File: src/rtl/pipe_hazard_ctrl_pkg.sv
// Shared types and constants for the pipeline hazard controller.
package pipe_hazard_ctrl_pkg;

   localparam int unsigned TIMEOUT_DEFAULT = 255;
   localparam int unsigned REG_W           = 5;
   localparam int unsigned WD_W            = 8;
   localparam int unsigned CNT_W           = 16;

   typedef enum logic [1:0] {
      ST_RUN    = 2'd0,
      ST_ISTALL = 2'd1,
      ST_DSTALL = 2'd2,
      ST_HALT   = 2'd3
   } state_t;

   typedef enum logic [2:0] {
      CAUSE_NONE    = 3'd0,
      CAUSE_DSTALL  = 3'd1,
      CAUSE_LOADUSE = 3'd2,
      CAUSE_BRANCH  = 3'd3,
      CAUSE_ISTALL  = 3'd4,
      CAUSE_HALT    = 3'd5
   } cause_t;

   typedef struct packed {
      logic pc_write;
      logic ifid_write;
      logic idex_write;
      logic exmem_write;
      logic ifid_flush;
      logic idex_flush;
      logic memwb_flush;
      logic imem_abort;
   } ctrl_t;

   typedef struct packed {
      cause_t cause;
      ctrl_t  ctrl;
   } decode_t;

   // Free-running pipeline: every stage advances, nothing squashed.
   localparam ctrl_t CTRL_RUN = '{
      pc_write:    1'b1,
      ifid_write:  1'b1,
      idex_write:  1'b1,
      exmem_write: 1'b1,
      ifid_flush:  1'b0,
      idex_flush:  1'b0,
      memwb_flush: 1'b0,
      imem_abort:  1'b0
   };

endpackage

File: src/rtl/sat_counter16.sv
// 16-bit event counter that sticks at all-ones.
module sat_counter16
   import pipe_hazard_ctrl_pkg::*;
(
   input  logic             clk,
   input  logic             rst,
   input  logic             inc,
   output logic [CNT_W-1:0] count
);

   localparam logic [CNT_W-1:0] CNT_MAX = '1;

   always_ff @(posedge clk) begin
      if (!rst) begin
         count <= '0;
      end else if (inc && (count != CNT_MAX)) begin
         count <= count + CNT_W'(1);
      end
   end

endmodule

File: src/rtl/pipe_hazard_ctrl.sv
// Pipeline stall/flush controller: prioritised hazard decode, stall watchdog
// with sticky halt, and saturating stall/flush statistics.
module pipe_hazard_ctrl
   import pipe_hazard_ctrl_pkg::*;
#(
   parameter int unsigned TIMEOUT = TIMEOUT_DEFAULT
) (
   input  logic             clk,
   input  logic             rst,
   input  logic             IDEX_MemRead,
   input  logic [REG_W-1:0] IDEX_rt,
   input  logic [REG_W-1:0] IFID_rs,
   input  logic [REG_W-1:0] IFID_rt,
   input  logic             branch_taken,
   input  logic             imem_ready,
   input  logic             dmem_req,
   input  logic             dmem_ready,
   output logic             PC_Write,
   output logic             IFID_Write,
   output logic             IDEX_Write,
   output logic             EXMEM_Write,
   output logic             IFID_Flush,
   output logic             IDEX_Flush,
   output logic             MEMWB_Flush,
   output logic             imem_abort,
   output logic             err_timeout,
   output logic [CNT_W-1:0] stall_cycles,
   output logic [CNT_W-1:0] flush_count
);

   localparam logic [WD_W-1:0] WD_LIMIT = WD_W'(TIMEOUT - 1);

   // Highest-priority hazard wins; a masked branch is simply re-presented later.
   function automatic decode_t hazard_decode(
      input state_t           st,
      input logic             mem_read,
      input logic [REG_W-1:0] ex_rt,
      input logic [REG_W-1:0] id_rs,
      input logic [REG_W-1:0] id_rt,
      input logic             br_taken,
      input logic             i_ready,
      input logic             d_req,
      input logic             d_ready
   );
      decode_t d;
      logic    load_use;
      d.cause  = CAUSE_NONE;
      d.ctrl   = CTRL_RUN;
      load_use = mem_read && (ex_rt != '0) && ((ex_rt == id_rs) || (ex_rt == id_rt));
      if (st == ST_HALT) begin
         d.cause = CAUSE_HALT;
         d.ctrl  = '0;
      end else if (d_req && !d_ready) begin
         d.cause            = CAUSE_DSTALL;
         d.ctrl.pc_write    = 1'b0;
         d.ctrl.ifid_write  = 1'b0;
         d.ctrl.idex_write  = 1'b0;
         d.ctrl.exmem_write = 1'b0;
         d.ctrl.memwb_flush = 1'b1;
      end else if (load_use) begin
         d.cause            = CAUSE_LOADUSE;
         d.ctrl.pc_write    = 1'b0;
         d.ctrl.ifid_write  = 1'b0;
         d.ctrl.idex_flush  = 1'b1;
      end else if (br_taken) begin
         d.cause            = CAUSE_BRANCH;
         d.ctrl.ifid_flush  = 1'b1;
         d.ctrl.imem_abort  = 1'b1;
      end else if (!i_ready) begin
         d.cause            = CAUSE_ISTALL;
         d.ctrl.pc_write    = 1'b0;
         d.ctrl.ifid_flush  = 1'b1;
      end
      return d;
   endfunction

   state_t          state;
   state_t          state_nxt;
   logic [WD_W-1:0] wd;
   logic [WD_W-1:0] wd_nxt;
   logic            err_nxt;
   decode_t         dec;
   state_t          stall_state;
   logic            mem_stall;
   logic            stall_inc;
   logic            flush_inc;

   always_ff @(posedge clk) begin
      if (!rst) begin
         state       <= ST_RUN;
         wd          <= '0;
         err_timeout <= 1'b0;
      end else begin
         state       <= state_nxt;
         wd          <= wd_nxt;
         err_timeout <= err_nxt;
      end
   end

   always_comb begin
      dec = hazard_decode(state, IDEX_MemRead, IDEX_rt, IFID_rs, IFID_rt,
                          branch_taken, imem_ready, dmem_req, dmem_ready);

      PC_Write    = dec.ctrl.pc_write;
      IFID_Write  = dec.ctrl.ifid_write;
      IDEX_Write  = dec.ctrl.idex_write;
      EXMEM_Write = dec.ctrl.exmem_write;
      IFID_Flush  = dec.ctrl.ifid_flush;
      IDEX_Flush  = dec.ctrl.idex_flush;
      MEMWB_Flush = dec.ctrl.memwb_flush;
      imem_abort  = dec.ctrl.imem_abort;

      state_nxt   = state;
      wd_nxt      = wd;
      err_nxt     = err_timeout;
      stall_state = ST_RUN;
      mem_stall   = 1'b0;

      case (dec.cause)
         CAUSE_DSTALL: begin
            mem_stall   = 1'b1;
            stall_state = ST_DSTALL;
         end
         CAUSE_ISTALL: begin
            mem_stall   = 1'b1;
            stall_state = ST_ISTALL;
         end
         default: ;
      endcase

      // Watchdog tracks consecutive cycles of the same memory-stall cause.
      if (state != ST_HALT) begin
         if (mem_stall) begin
            wd_nxt = (state == stall_state) ? wd + WD_W'(1) : WD_W'(1);
            if (wd == WD_LIMIT) begin
               state_nxt = ST_HALT;
               err_nxt   = 1'b1;
            end else begin
               state_nxt = stall_state;
            end
         end else begin
            wd_nxt    = '0;
            state_nxt = ST_RUN;
         end
      end

      stall_inc = (dec.cause == CAUSE_DSTALL) || (dec.cause == CAUSE_LOADUSE) ||
                  (dec.cause == CAUSE_ISTALL);
      flush_inc = (dec.cause == CAUSE_BRANCH);
   end

   sat_counter16 u_stall_cnt (
      .clk   (clk),
      .rst   (rst),
      .inc   (stall_inc),
      .count (stall_cycles)
   );

   sat_counter16 u_flush_cnt (
      .clk   (clk),
      .rst   (rst),
      .inc   (flush_inc),
      .count (flush_count)
   );

endmodule

File: config.mk
export PLATFORM = asap7
export DESIGN_NAME = pipe_hazard_ctrl
export DESIGN_NICKNAME = d
export VERILOG_FILES = /design/src/rtl/pipe_hazard_ctrl_pkg.sv /design/src/rtl/sat_counter16.sv /design/src/rtl/pipe_hazard_ctrl.sv
export SDC_FILE = /design/constraint.sdc
export NUM_CORES = 1
export LEC_CHECK = 0
export ABC_AREA = 1
export BUFFER_PORTS_ARGS = -buffer_cell BUFx2_ASAP7_75t_R
export CAP_MARGIN = 20
export CELL_PAD_IN_SITES_DETAIL_PLACEMENT = 1
export CELL_PAD_IN_SITES_GLOBAL_PLACEMENT = 2
export CORE_MARGIN = 2.5
export CORE_UTILIZATION = 38
export CORNER = BC
export DETAILED_ROUTE_END_ITERATION = 8
export PLACE_DENSITY = 0.92
export SYNTH_ARGS = -nofsm -noshare
export SYNTH_HDL_FRONTEND = slang
export SYNTH_SLANG_ARGS = --single-unit
export TNS_END_PERCENT = 10
File: constraint.sdc
# times in ps, capacitances in fF
create_clock -name clk -period 350 [get_ports clk]
set_clock_uncertainty 20 [all_clocks]
set_input_delay 35 -clock clk [delete_from_list [all_inputs] [get_ports clk]]
set_output_delay 35 -clock clk [all_outputs]
set_load 2 [all_outputs]
==> results of run 1 <==
-- cell type report --
type / instances / area share [%]
Inverter: 52 / 5.33
Clock buffer: 7 / 1.54
Sequential cell: 43 / 27.0
Timing Repair Buffer: 65 / 10.3
Multi-Input combinational cell: 217 / 51.3
Tap cell: 74 / 4.64
-- state kept, by name (all words and copies together) (netlist names) --
register / count
err_timeout: 1
state: 2
u_flush_cnt.count: 16
u_stall_cnt.count: 16
wd: 8
-- through the flow --
stage	utilization, %	total power (µW)	std cells	hold WS, ps
2_1_floorplan	-	251	322	17.8
3_3_place_gp	44.9	262	451	19.1
3_5_place_dp	44.9	263	451	19.3
4_1_cts	45.6	364	458	6.34
5_1_grt	45.6	372	458	7.05
6_report	45.6	360	458	6.82
-- power by group through the flow --
stage                     combinational, µW  sequential [µW]  clock (µW)
after detailed placement               65.1              198           0
final                                  64.3              190         106
after floorplan                        53.8              197           0
after CTS                              65.3              190         109
after global placement                 64.7              198           0
after global routing                   67.6              190         114
-- synth_stat cells --
library cell	instances	share of area (%)
NOR3x1	4	1.6
AND2x4	3	1.1
NAND3x1	4	1.6
AND3x2	1	0.26
NAND2x2	4	1.5
OR3x1	3	0.66
DFFHQNx1	43	31
NAND3x2	1	0.73
OA21x2	7	1.8
AOI21x1	34	9.9
BUFx4	1	0.26
BUFx2	4	0.73
AND4x1	2	0.51
NOR2x2	7	2.6
AND3x1	14	3.1
AOI211x1	1	0.44
INVx2	14	2.0
AND2x2	15	3.3
INVx1	38	4.2
NAND2x1	22	4.8
BUFx6f	5	1.8
AO21x1	27	5.9
AND5x1	1	0.29
AND3x4	2	1.0
OAI21x1	6	1.7
AND4x2	4	1.2
XNOR2x1	2	0.87
XOR2x2	8	3.2
XNOR2x2	8	3.2
NOR2x1	35	7.7
AO31x2	1	0.58
OR2x2	1	0.22
-- routing by layer --
| layer | up-vias | GRT usage, % |
|---|---|---|
| M7 | - | 0 |
| M6 | 0 | 0 |
| M5 | 0 | 1.16 |
| M4 | 27 | 3.60 |
| M3 | 100 | 7.51 |
| M2 | 1402 | 8.51 |
| M1 | 1143 | - |
-- path summary, 6_finish.rpt --
check,slack (ps),end,startpoint,depth (start not counted)
hold / removal,7,u_flush_cnt.count[15],rst,2
setup reg to reg,72,u_flush_cnt.count[8],u_flush_cnt.count[0],11
setup / recovery,72,u_flush_cnt.count[8],u_flush_cnt.count[0],11
hold reg to reg,20,u_stall_cnt.count[15],u_stall_cnt.count[15],1
-- cells by family (layout without fill, tap and decap cells) --
| group | count (synthesis) | count (layout) | synth area share, % |
|---|---|---|---|
| AOI/OAI and AO/OA | 76 | 76 | 20.4 |
| buffers and inverters | 62 | 124 | 9.00 |
| xor gates and xnor gates | 18 | 18 | 7.29 |
| DFF | 43 | 43 | 31.4 |
| and+or+nand+nor | 123 | 123 | 32.0 |
==> impl_metrics.py, run 1 <==
metrics = {
    "logic_synthesis": {
        "syn_inst": 322,
        "synth.distinct_cells": 32,
        "netlist_area_um2": 40.0,
        "yosysWarnings": 1,
        "synth_seq_area_share_pct": 31.4,
        "synth-seq-cells": 43,
        "syn_area_per_cell_um2": 0.124,
        "synth_nets": 344,
    },
    "pwr": {
        "p_per_area_nw_per_um2": 7740,
        "seq_power_share_pct": 52.8,
        "power_switching_uw": 100,
        "p_clk_share_pct": 29.3,
        "intPower_uw": 260,
        "ir_drop_uv": 2130,
        "p_comb_share_pct": 17.9,
        "power.leakage_uw": 0.0295,
        "netSwitchingFraction_pct": 27.8,
    },
    "final_layout": {
        "layout_commonest_cell": "BUFx2",
        "num_antenna_cells": 0,
        "postLayoutCellArea_um2": 46.5,
        "drive_gt1_share_pct": 38.5,
        "area_growth_pct": 16.3,
        "fill_cells": 679,
        "regArea_um2": 12.5,
        "fin_nets": 406,
        "multi_input_area_um2": 23.9,
        "layout_common_cells": "BUFx2, DFFHQNx1, INVx1",
    },
    "critical_path": {
        "crit_top_cell": "NAND2x2",
        "cp.required_ps": 363,
        "slowest_stage": "DFFHQNx1",
        "crit_type": "reg2reg",
        "cp-start-kind": "register",
        "crit_fanout": 11,
        "max_stage_delay_ps": 54,
        "cp.arrival_ps": 291,
        "crit_path_end_kind": "register",
        "crit_path_cell_trace": "NOR2x2 -> NAND2x2 -> NOR2x2 -> NAND2x2 -> NOR2x2 -> AND3x4 -> NAND2x2 -> NAND2x2 -> INVx2 -> AO21x1 -> AND2x2",
        "path_buf_inv": 1,
        "path_delay_family": "simple AND/OR/NAND/NOR gates",
    },
    "cts": {
        "cts_buffer_depth": 2,
        "clock-sinks": 43,
        "cts_hold_buffers": 0,
        "post-cts-setup-buffers": 0,
        "clkTransAtPathRegs_ps": 27,
        "numCtsBuffers": 5,
        "cts_resized": 0,
        "ctsRootBufferMaster": "BUFx2",
        "cts_tree": "done",
        "insertion_delay_ps": 40,
        "cts_max_level": 2,
    },
    "route": {
        "via_per_inst": 5.83,
        "highest_layer": "M5",
        "drc": 0,
        "drt_iter0_drc": 40,
        "drt_pass1_iterations": 3,
        "drtAntennaViolNets": 0,
        "routedWlPerCell_um": 1.72,
        "dr_wl_m3_um": 336,
        "wl_m4_um": 114,
        "num_vias": 2672,
        "totalWireLength_um": 790,
        "wl_m2_um": 311,
    },
    "placed_design": {
        "dp_hpwl_um": 659,
        "place_ws_ps": 70.6,
        "gp_congestion": 0.499,
        "numPortBuffers": 62,
        "placed_cell_area_um2": 45.8,
    },
    "timing": {
        "max_freq_ghz": 3.60,
        "min_period_ps": 278,
        "period_share_pct": 79.3,
        "slew_violations": 0,
        "hold_violations": 0,
        "setup_viol": 0,
        "setup_ws_ps": 72.3,
        "max_slew_margin_pct": 72.0,
        "fin_tns_setup_ps": 0,
        "rsz0062_at_grt": "no",
        "worst_pin_slew_ps": 89.7,
    },
    "floorplan": {
        "die_area_um2": 233,
        "core_area_um2": 102,
        "fp.dieW_um": 15.3,
        "initial_core_util_pct": 39.2,
        "rows": 37,
        "die_y_um": 15.3,
        "pin_count": 63,
    },
    "run_status": {
        "outcome": "complete, no violations",
    },
    "global_route": {
        "grt_pass1_vias": 2663,
        "grt_max_degree": 28,
        "overflow": 0,
        "track_usage_pct": 4.22,
        "grt_first_pass_wirelength_mm": 1.29,
    },
    "job": {
        "cap_violations": 0,
    },
    "worst_hold_path": {
        "hp-class": "in2reg",
    },
}
(Power assumes the default switching activity.)
==> run 2: changes to the inputs <==
--- a/config.mk
+++ b/config.mk
@@ -5,16 +5,16 @@
 export SDC_FILE = /design/constraint.sdc
 export NUM_CORES = 1
 export LEC_CHECK = 0
-export ABC_AREA = 1
+export ABC_AREA = 0
 export BUFFER_PORTS_ARGS = -buffer_cell BUFx2_ASAP7_75t_R
 export CAP_MARGIN = 20
 export CELL_PAD_IN_SITES_DETAIL_PLACEMENT = 1
 export CELL_PAD_IN_SITES_GLOBAL_PLACEMENT = 2
 export CORE_MARGIN = 2.5
-export CORE_UTILIZATION = 38
+export CORE_UTILIZATION = 34
 export CORNER = BC
 export DETAILED_ROUTE_END_ITERATION = 8
-export PLACE_DENSITY = 0.92
+export PLACE_DENSITY = 0.86
 export SYNTH_ARGS = -nofsm -noshare
 export SYNTH_HDL_FRONTEND = slang
 export SYNTH_SLANG_ARGS = --single-unit
==> constraint.sdc (replaced) <==
# times in ps, capacitances in fF
create_clock -name clk -period 280 [get_ports clk]
set_clock_uncertainty 20 [all_clocks]
set_input_delay 28 -clock clk [delete_from_list [all_inputs] [get_ports clk]]
set_output_delay 28 -clock clk [all_outputs]
set_load 2 [all_outputs]
==> impl_metrics.py, run 2 <==
metrics = {
    "placed_design": {
        "placed_cell_area_um2": 41.5,
        "dp_hpwl_um": 663,
        "gp_congestion": 0.531,
        "placed_cells": 418,
        "numPortBuffers": 62,
    },
    "pwr": {
        "intPower_uw": 324,
        "ir_drop_uv": 2590,
        "seq_power_share_pct": 53.3,
        "p_clk_share_pct": 30.9,
        "netSwitchingFraction_pct": 27.5,
        "p_comb_share_pct": 15.7,
        "power_uw": 447,
        "power_switching_uw": 123,
        "power.leakage_uw": 0.0272,
        "p_per_area_nw_per_um2": 10600,
    },
    "critical_path": {
        "crit_fanout": 9,
        "cp.required_ps": 232,
        "max_stage_delay_ps": 58,
        "crit_path_end_kind": "output port",
        "cp-start-kind": "register",
        "path_delay_family": "flip-flops",
        "slowest_stage": "DFFHQNx1",
        "crit_path_cell_trace": "NOR2x2 -> AO21x2 -> INVx2 -> AND2x2 -> OA21x2 -> BUFx2",
        "path_buf_inv": 2,
        "crit_type": "reg2out",
        "cp.arrival_ps": 211,
    },
    "timing": {
        "fin_tns_setup_ps": 0,
        "period_share_pct": 92.6,
        "hold_violations": 0,
        "whs_ps": 6.05,
        "max_freq_ghz": 3.86,
        "worst_pin_slew_ps": 92.8,
        "rsz0062_at_grt": "no",
        "slew_violations": 0,
        "setup_viol": 0,
        "min_period_ps": 259,
        "max_slew_margin_pct": 71.0,
    },
    "final_layout": {
        "postLayoutCellArea_um2": 42.3,
        "fin_cells": 426,
        "drive_gt1_share_pct": 41.8,
        "reg.largest.list": "u_flush_cnt.count (16), u_stall_cnt.count (16), wd (8)",
        "area_growth_pct": 18.9,
        "fin_nets": 373,
        "num_antenna_cells": 0,
        "layout_commonest_cell": "BUFx2",
        "layout_common_cells": "BUFx2, INVx1, DFFHQNx1",
    },
    "route": {
        "totalWireLength_um": 806,
        "num_vias": 2648,
        "via_per_inst": 6.22,
        "drt_iter0_drc": 45,
        "drtAntennaViolNets": 0,
        "routedWlPerCell_um": 1.89,
        "drc": 0,
        "drt_pass1_iterations": 4,
    },
    "cts": {
        "cts_hold_buffers": 0,
        "insertion_delay_ps": 42,
        "cts_tree": "done",
        "post-cts-setup-buffers": 0,
        "clkTransAtPathRegs_ps": 34,
        "cts_resized": 0,
        "numCtsBuffers": 5,
        "ctsRootBufferMaster": "BUFx2",
        "cts_buffer_depth": 2,
        "clock-sinks": 43,
        "cts_max_level": 2,
    },
    "run_status": {
        "outcome": "complete, no violations",
    },
    "logic_synthesis": {
        "yosys.area.top_type": "DFFHQNx1",
        "synth_area_leaders": "DFFHQNx1, AND3x1, INVx1",
        "yosys-top-cells-count": "INVx1, DFFHQNx1, AND3x1, NAND2x1, AO21x1",
        "synth_nets": 310,
        "synth-compound-area-share_pct": 15.5,
        "synthAdderAreaFrac_pct": 0,
        "synth.most_common_cell": "INVx1",
        "synth_comb_area_leader": "simple AND/OR/NAND/NOR gates",
        "yosys.area.top_type_share_pct": 35.3,
        "synth-simple-area-share_pct": 32.5,
        "synth_seq_area_share_pct": 35.3,
        "syn_inst": 288,
        "netlist_area_um2": 35.5,
        "synthXorXnorAreaFrac_pct": 7.26,
        "synth.distinct_cells": 32,
        "synth-seq-cells": 43,
        "syn_area_per_cell_um2": 0.123,
        "yosysWarnings": 1,
        "synthFlopType": "DFFHQNx1",
        "async_flop_share_pct": 0,
    },
    "floorplan": {
        "core_area_um2": 101,
        "initial_core_util_pct": 35.0,
        "pin_count": 63,
        "rows": 37,
        "die_y_um": 15.2,
        "die_area_um2": 232,
        "fp.dieW_um": 15.2,
    },
    "global_route": {
        "grt_pass1_vias": 2643,
        "overflow": 0,
        "grt_max_degree": 36,
        "grt_first_pass_wirelength_mm": 1.28,
        "track_usage_pct": 4.26,
    },
    "worst_hold_path": {
        "hp-class": "in2reg",
    },
    "job": {
        "cap_violations": 0,
    },
}
==> run 2: changes by cell type in the layout (fill, tap and decap cells not counted), moves of 9 or more <==
| cell | change |
|---|---|
| AOI21x1 | -31 |
| INVx2 | -13 |
| OR3x1 | +10 |
| NOR2x1 | -24 |
| OA211x2 | +9 |
| OR4x1 | +10 |
==> run 2: final cells by class <==
cell class	instances	area, µm²
clock buffers	6	0.598
repair buffers	69	5.13
flip-flops and latches	43	12.5
inverters	45	1.98
well taps	74	2.16
clock inverters	2	0.175
fillers	679	59.2
multi-input cells	187	19.7
==> run 2: final timing paths <==
path                                            start                    end  slack, ps  depth (start not counted)
worst max-delay path                         state[1]               PC_Write         21                          6
worst min-delay path                              rst   u_stall_cnt.count[9]          6                          2
worst max register to register   u_stall_cnt.count[8]   u_stall_cnt.count[0]         27                          7
worst min register to register  u_stall_cnt.count[15]  u_stall_cnt.count[15]         21                          1
==> run 2: stage by stage <==
stage	utilization [%]	setup slack, ps
2_1_floorplan	-	30.3
3_3_place_gp	40.9	29.5
3_5_place_dp	40.9	26.4
4_1_cts	41.7	20.2
5_1_grt	41.7	13.5
6_report	41.7	20.7
==> run 2: cell families (layout without fill, tap and decap cells) <==
| group | after synthesis | after routing |
|---|---|---|
| compound gates | 50 | 50 |
| simple gates | 121 | 121 |
| buf+inv | 58 | 122 |
| xor+xnor | 16 | 16 |
| flops | 43 | 43 |
==> run 2: power groups by stage <==
stage	Clock, µW	Sequential, µW	Combinational [µW]
3_5_place_dp	0	248	71.2
5_1_grt	145	239	73.9
3_3_place_gp	0	247	70.8
6_report	138	238	70.4
2_1_floorplan	0	249	53.7
4_1_cts	140	238	71.4
==> run 2: layer usage <==
layer | part of all wire [%] | wire length [µm] | vias up | global-route usage [%]
M6 | 0 | 0 | 0 | 0
M4 | 11 | 85 | 37 | 2.80
M7 | 0 | 0 | - | 0
M1 | - | - | 1091 | -
M2 | 39 | 312 | 1414 | 8.02
M5 | 3.7 | 30 | 0 | 1.28
M3 | 47 | 378 | 106 | 8.66
==> run 3: changes to the inputs <==
--- a/config.mk
+++ b/config.mk
@@ -15,6 +15,7 @@
 export CORNER = BC
 export DETAILED_ROUTE_END_ITERATION = 8
 export PLACE_DENSITY = 0.86
+export REMOVE_ABC_BUFFERS = 1
 export SYNTH_ARGS = -nofsm -noshare
 export SYNTH_HDL_FRONTEND = slang
 export SYNTH_SLANG_ARGS = --single-unit
==> impl_metrics.py, run 3 (synthesized netlist as in run 2, its figures left out) <==
metrics = {
    "run_status": {
        "outcome": "complete, no violations",
    },
    "global_route": {
        "grt_pass1_vias": 2552,
        "grt_max_degree": 36,
        "overflow": 0,
        "grt_first_pass_wirelength_mm": 1.25,
        "track_usage_pct": 4.16,
    },
    "final_layout": {
        "layout_commonest_cell": "BUFx2",
        "fin_nets": 371,
        "num_antenna_cells": 0,
        "finish.utilization_pct": 41.2,
        "fill_cells": 684,
        "fin_cells": 422,
        "area_growth_pct": 17.6,
        "drive_gt1_share_pct": 41.1,
        "reg.largest.list": "u_flush_cnt.count (16), u_stall_cnt.count (16), wd (8)",
        "layout_common_cells": "BUFx2, INVx1, DFFHQNx1",
    },
    "timing": {
        "worst_pin_slew_ps": 106,
        "rsz0062_at_grt": "no",
        "max_slew_margin_pct": 66.9,
        "slew_violations": 0,
        "fin_tns_setup_ps": 0,
        "min_period_ps": 261,
        "setup_ws_ps": 19.2,
        "max_freq_ghz": 3.83,
        "setup_viol": 0,
        "whs_ps": 13.1,
        "period_share_pct": 93.1,
        "hold_violations": 0,
    },
    "critical_path": {
        "r2r-start": "state[0]",
        "r2r_cells": 8,
        "crit_fanout": 9,
        "path_delay_family": "flip-flops",
        "crit_path_cell_trace": "NOR2x2 -> AO21x2 -> INVx2 -> AND2x2 -> OA21x2 -> BUFx2",
        "cp.required_ps": 232,
        "slowest_stage": "DFFHQNx1",
        "crit_type": "reg2out",
        "crit_path_end_kind": "output port",
        "max_stage_delay_ps": 59,
        "cp.arrival_ps": 213,
        "cp-start-kind": "register",
        "r2r_slack_ps": 26,
        "r2r-end": "u_stall_cnt.count[0]",
        "path_buf_inv": 2,
    },
    "route": {
        "via_per_inst": 6.16,
        "routedWlPerCell_um": 1.89,
        "drt_pass1_iterations": 4,
        "drc": 0,
        "drtAntennaViolNets": 0,
        "drt_iter0_drc": 19,
        "totalWireLength_um": 799,
        "num_vias": 2599,
    },
    "placed_design": {
        "gp_congestion": 0.509,
        "numPortBuffers": 62,
        "dp_hpwl_um": 670,
        "placed_cells": 416,
        "place_ws_ps": 27.8,
    },
    "worst_hold_path": {
        "min_path_cells": 2,
        "hold_path_end": "u_flush_cnt.count[5]",
        "hp-class": "in2reg",
        "hold_start": "rst",
    },
    "cts": {
        "ctsRootBufferMaster": "BUFx2",
        "clkTransAtPathRegs_ps": 25,
        "insertion_delay_ps": 39,
        "numCtsBuffers": 5,
        "cts_buffer_depth": 2,
        "cts_max_level": 2,
        "post-cts-setup-buffers": 0,
        "clock-sinks": 43,
        "cts_tree": "done",
        "cts_hold_buffers": 0,
        "cts_resized": 0,
    },
    "floorplan": {
        "initial_core_util_pct": 35.0,
        "core_area_um2": 101,
        "die_area_um2": 232,
        "fp.dieW_um": 15.2,
        "pin_count": 63,
        "die_y_um": 15.2,
        "rows": 37,
    },
    "pwr": {
        "p_per_area_nw_per_um2": 9690,
        "ir_drop_uv": 3110,
        "power.leakage_uw": 0.0267,
    },
    "job": {
        "cap_violations": 0,
    },
}
[run 3: through the flow]
stage / instance area [µm²] / power [µW]
final: 41.8 / 405
after global routing: 41.8 / 417
after CTS: 41.8 / 410
after detailed placement: 41.4 / 318
after global placement: 41.4 / 318
after floorplan: 34.2 / 292
[run 3: worst max-delay path by stage]
stage | end | slack [ps] | cells after the start | start
global placement | u_stall_cnt.count[13] | 29 | 8 | state[0]
global route | PC_Write | 11 | 6 | state[0]
floorplan | u_stall_cnt.count[0] | 24 | 7 | state[0]
CTS | PC_Write | 17 | 6 | state[0]
finish | PC_Write | 19 | 6 | state[0]
detailed placement | u_flush_cnt.count[14] | 28 | 7 | IDEX_rt[4]
[run 3: final cells by class]
cell class	instances	area, µm²	area share, %
Clock buffer	6	0.437	1.05
Inverter	45	1.98	4.74
Multi-Input combinational cell	187	19.7	47.1
Sequential cell	43	12.5	30.0
Tap cell	74	2.16	5.16
Timing Repair Buffer	67	5.02	12.0
[run 3: metal layers]
layer  routed length, µm  up-vias  GRT usage, %
M7                     0        -             0
M1                     -     1084             -
M5                    29        0          1.39
M6                     0        0             0
M2                   303     1377          7.91
M4                   104       31          3.02
M3                   361      107          8.07
[run 3: power by group]
group          internal [µW]  total [µW]  switching [µW]
registers                235         238            3.85
logic                   34.8        69.6            34.8
clock network           28.9        97.0            68.1
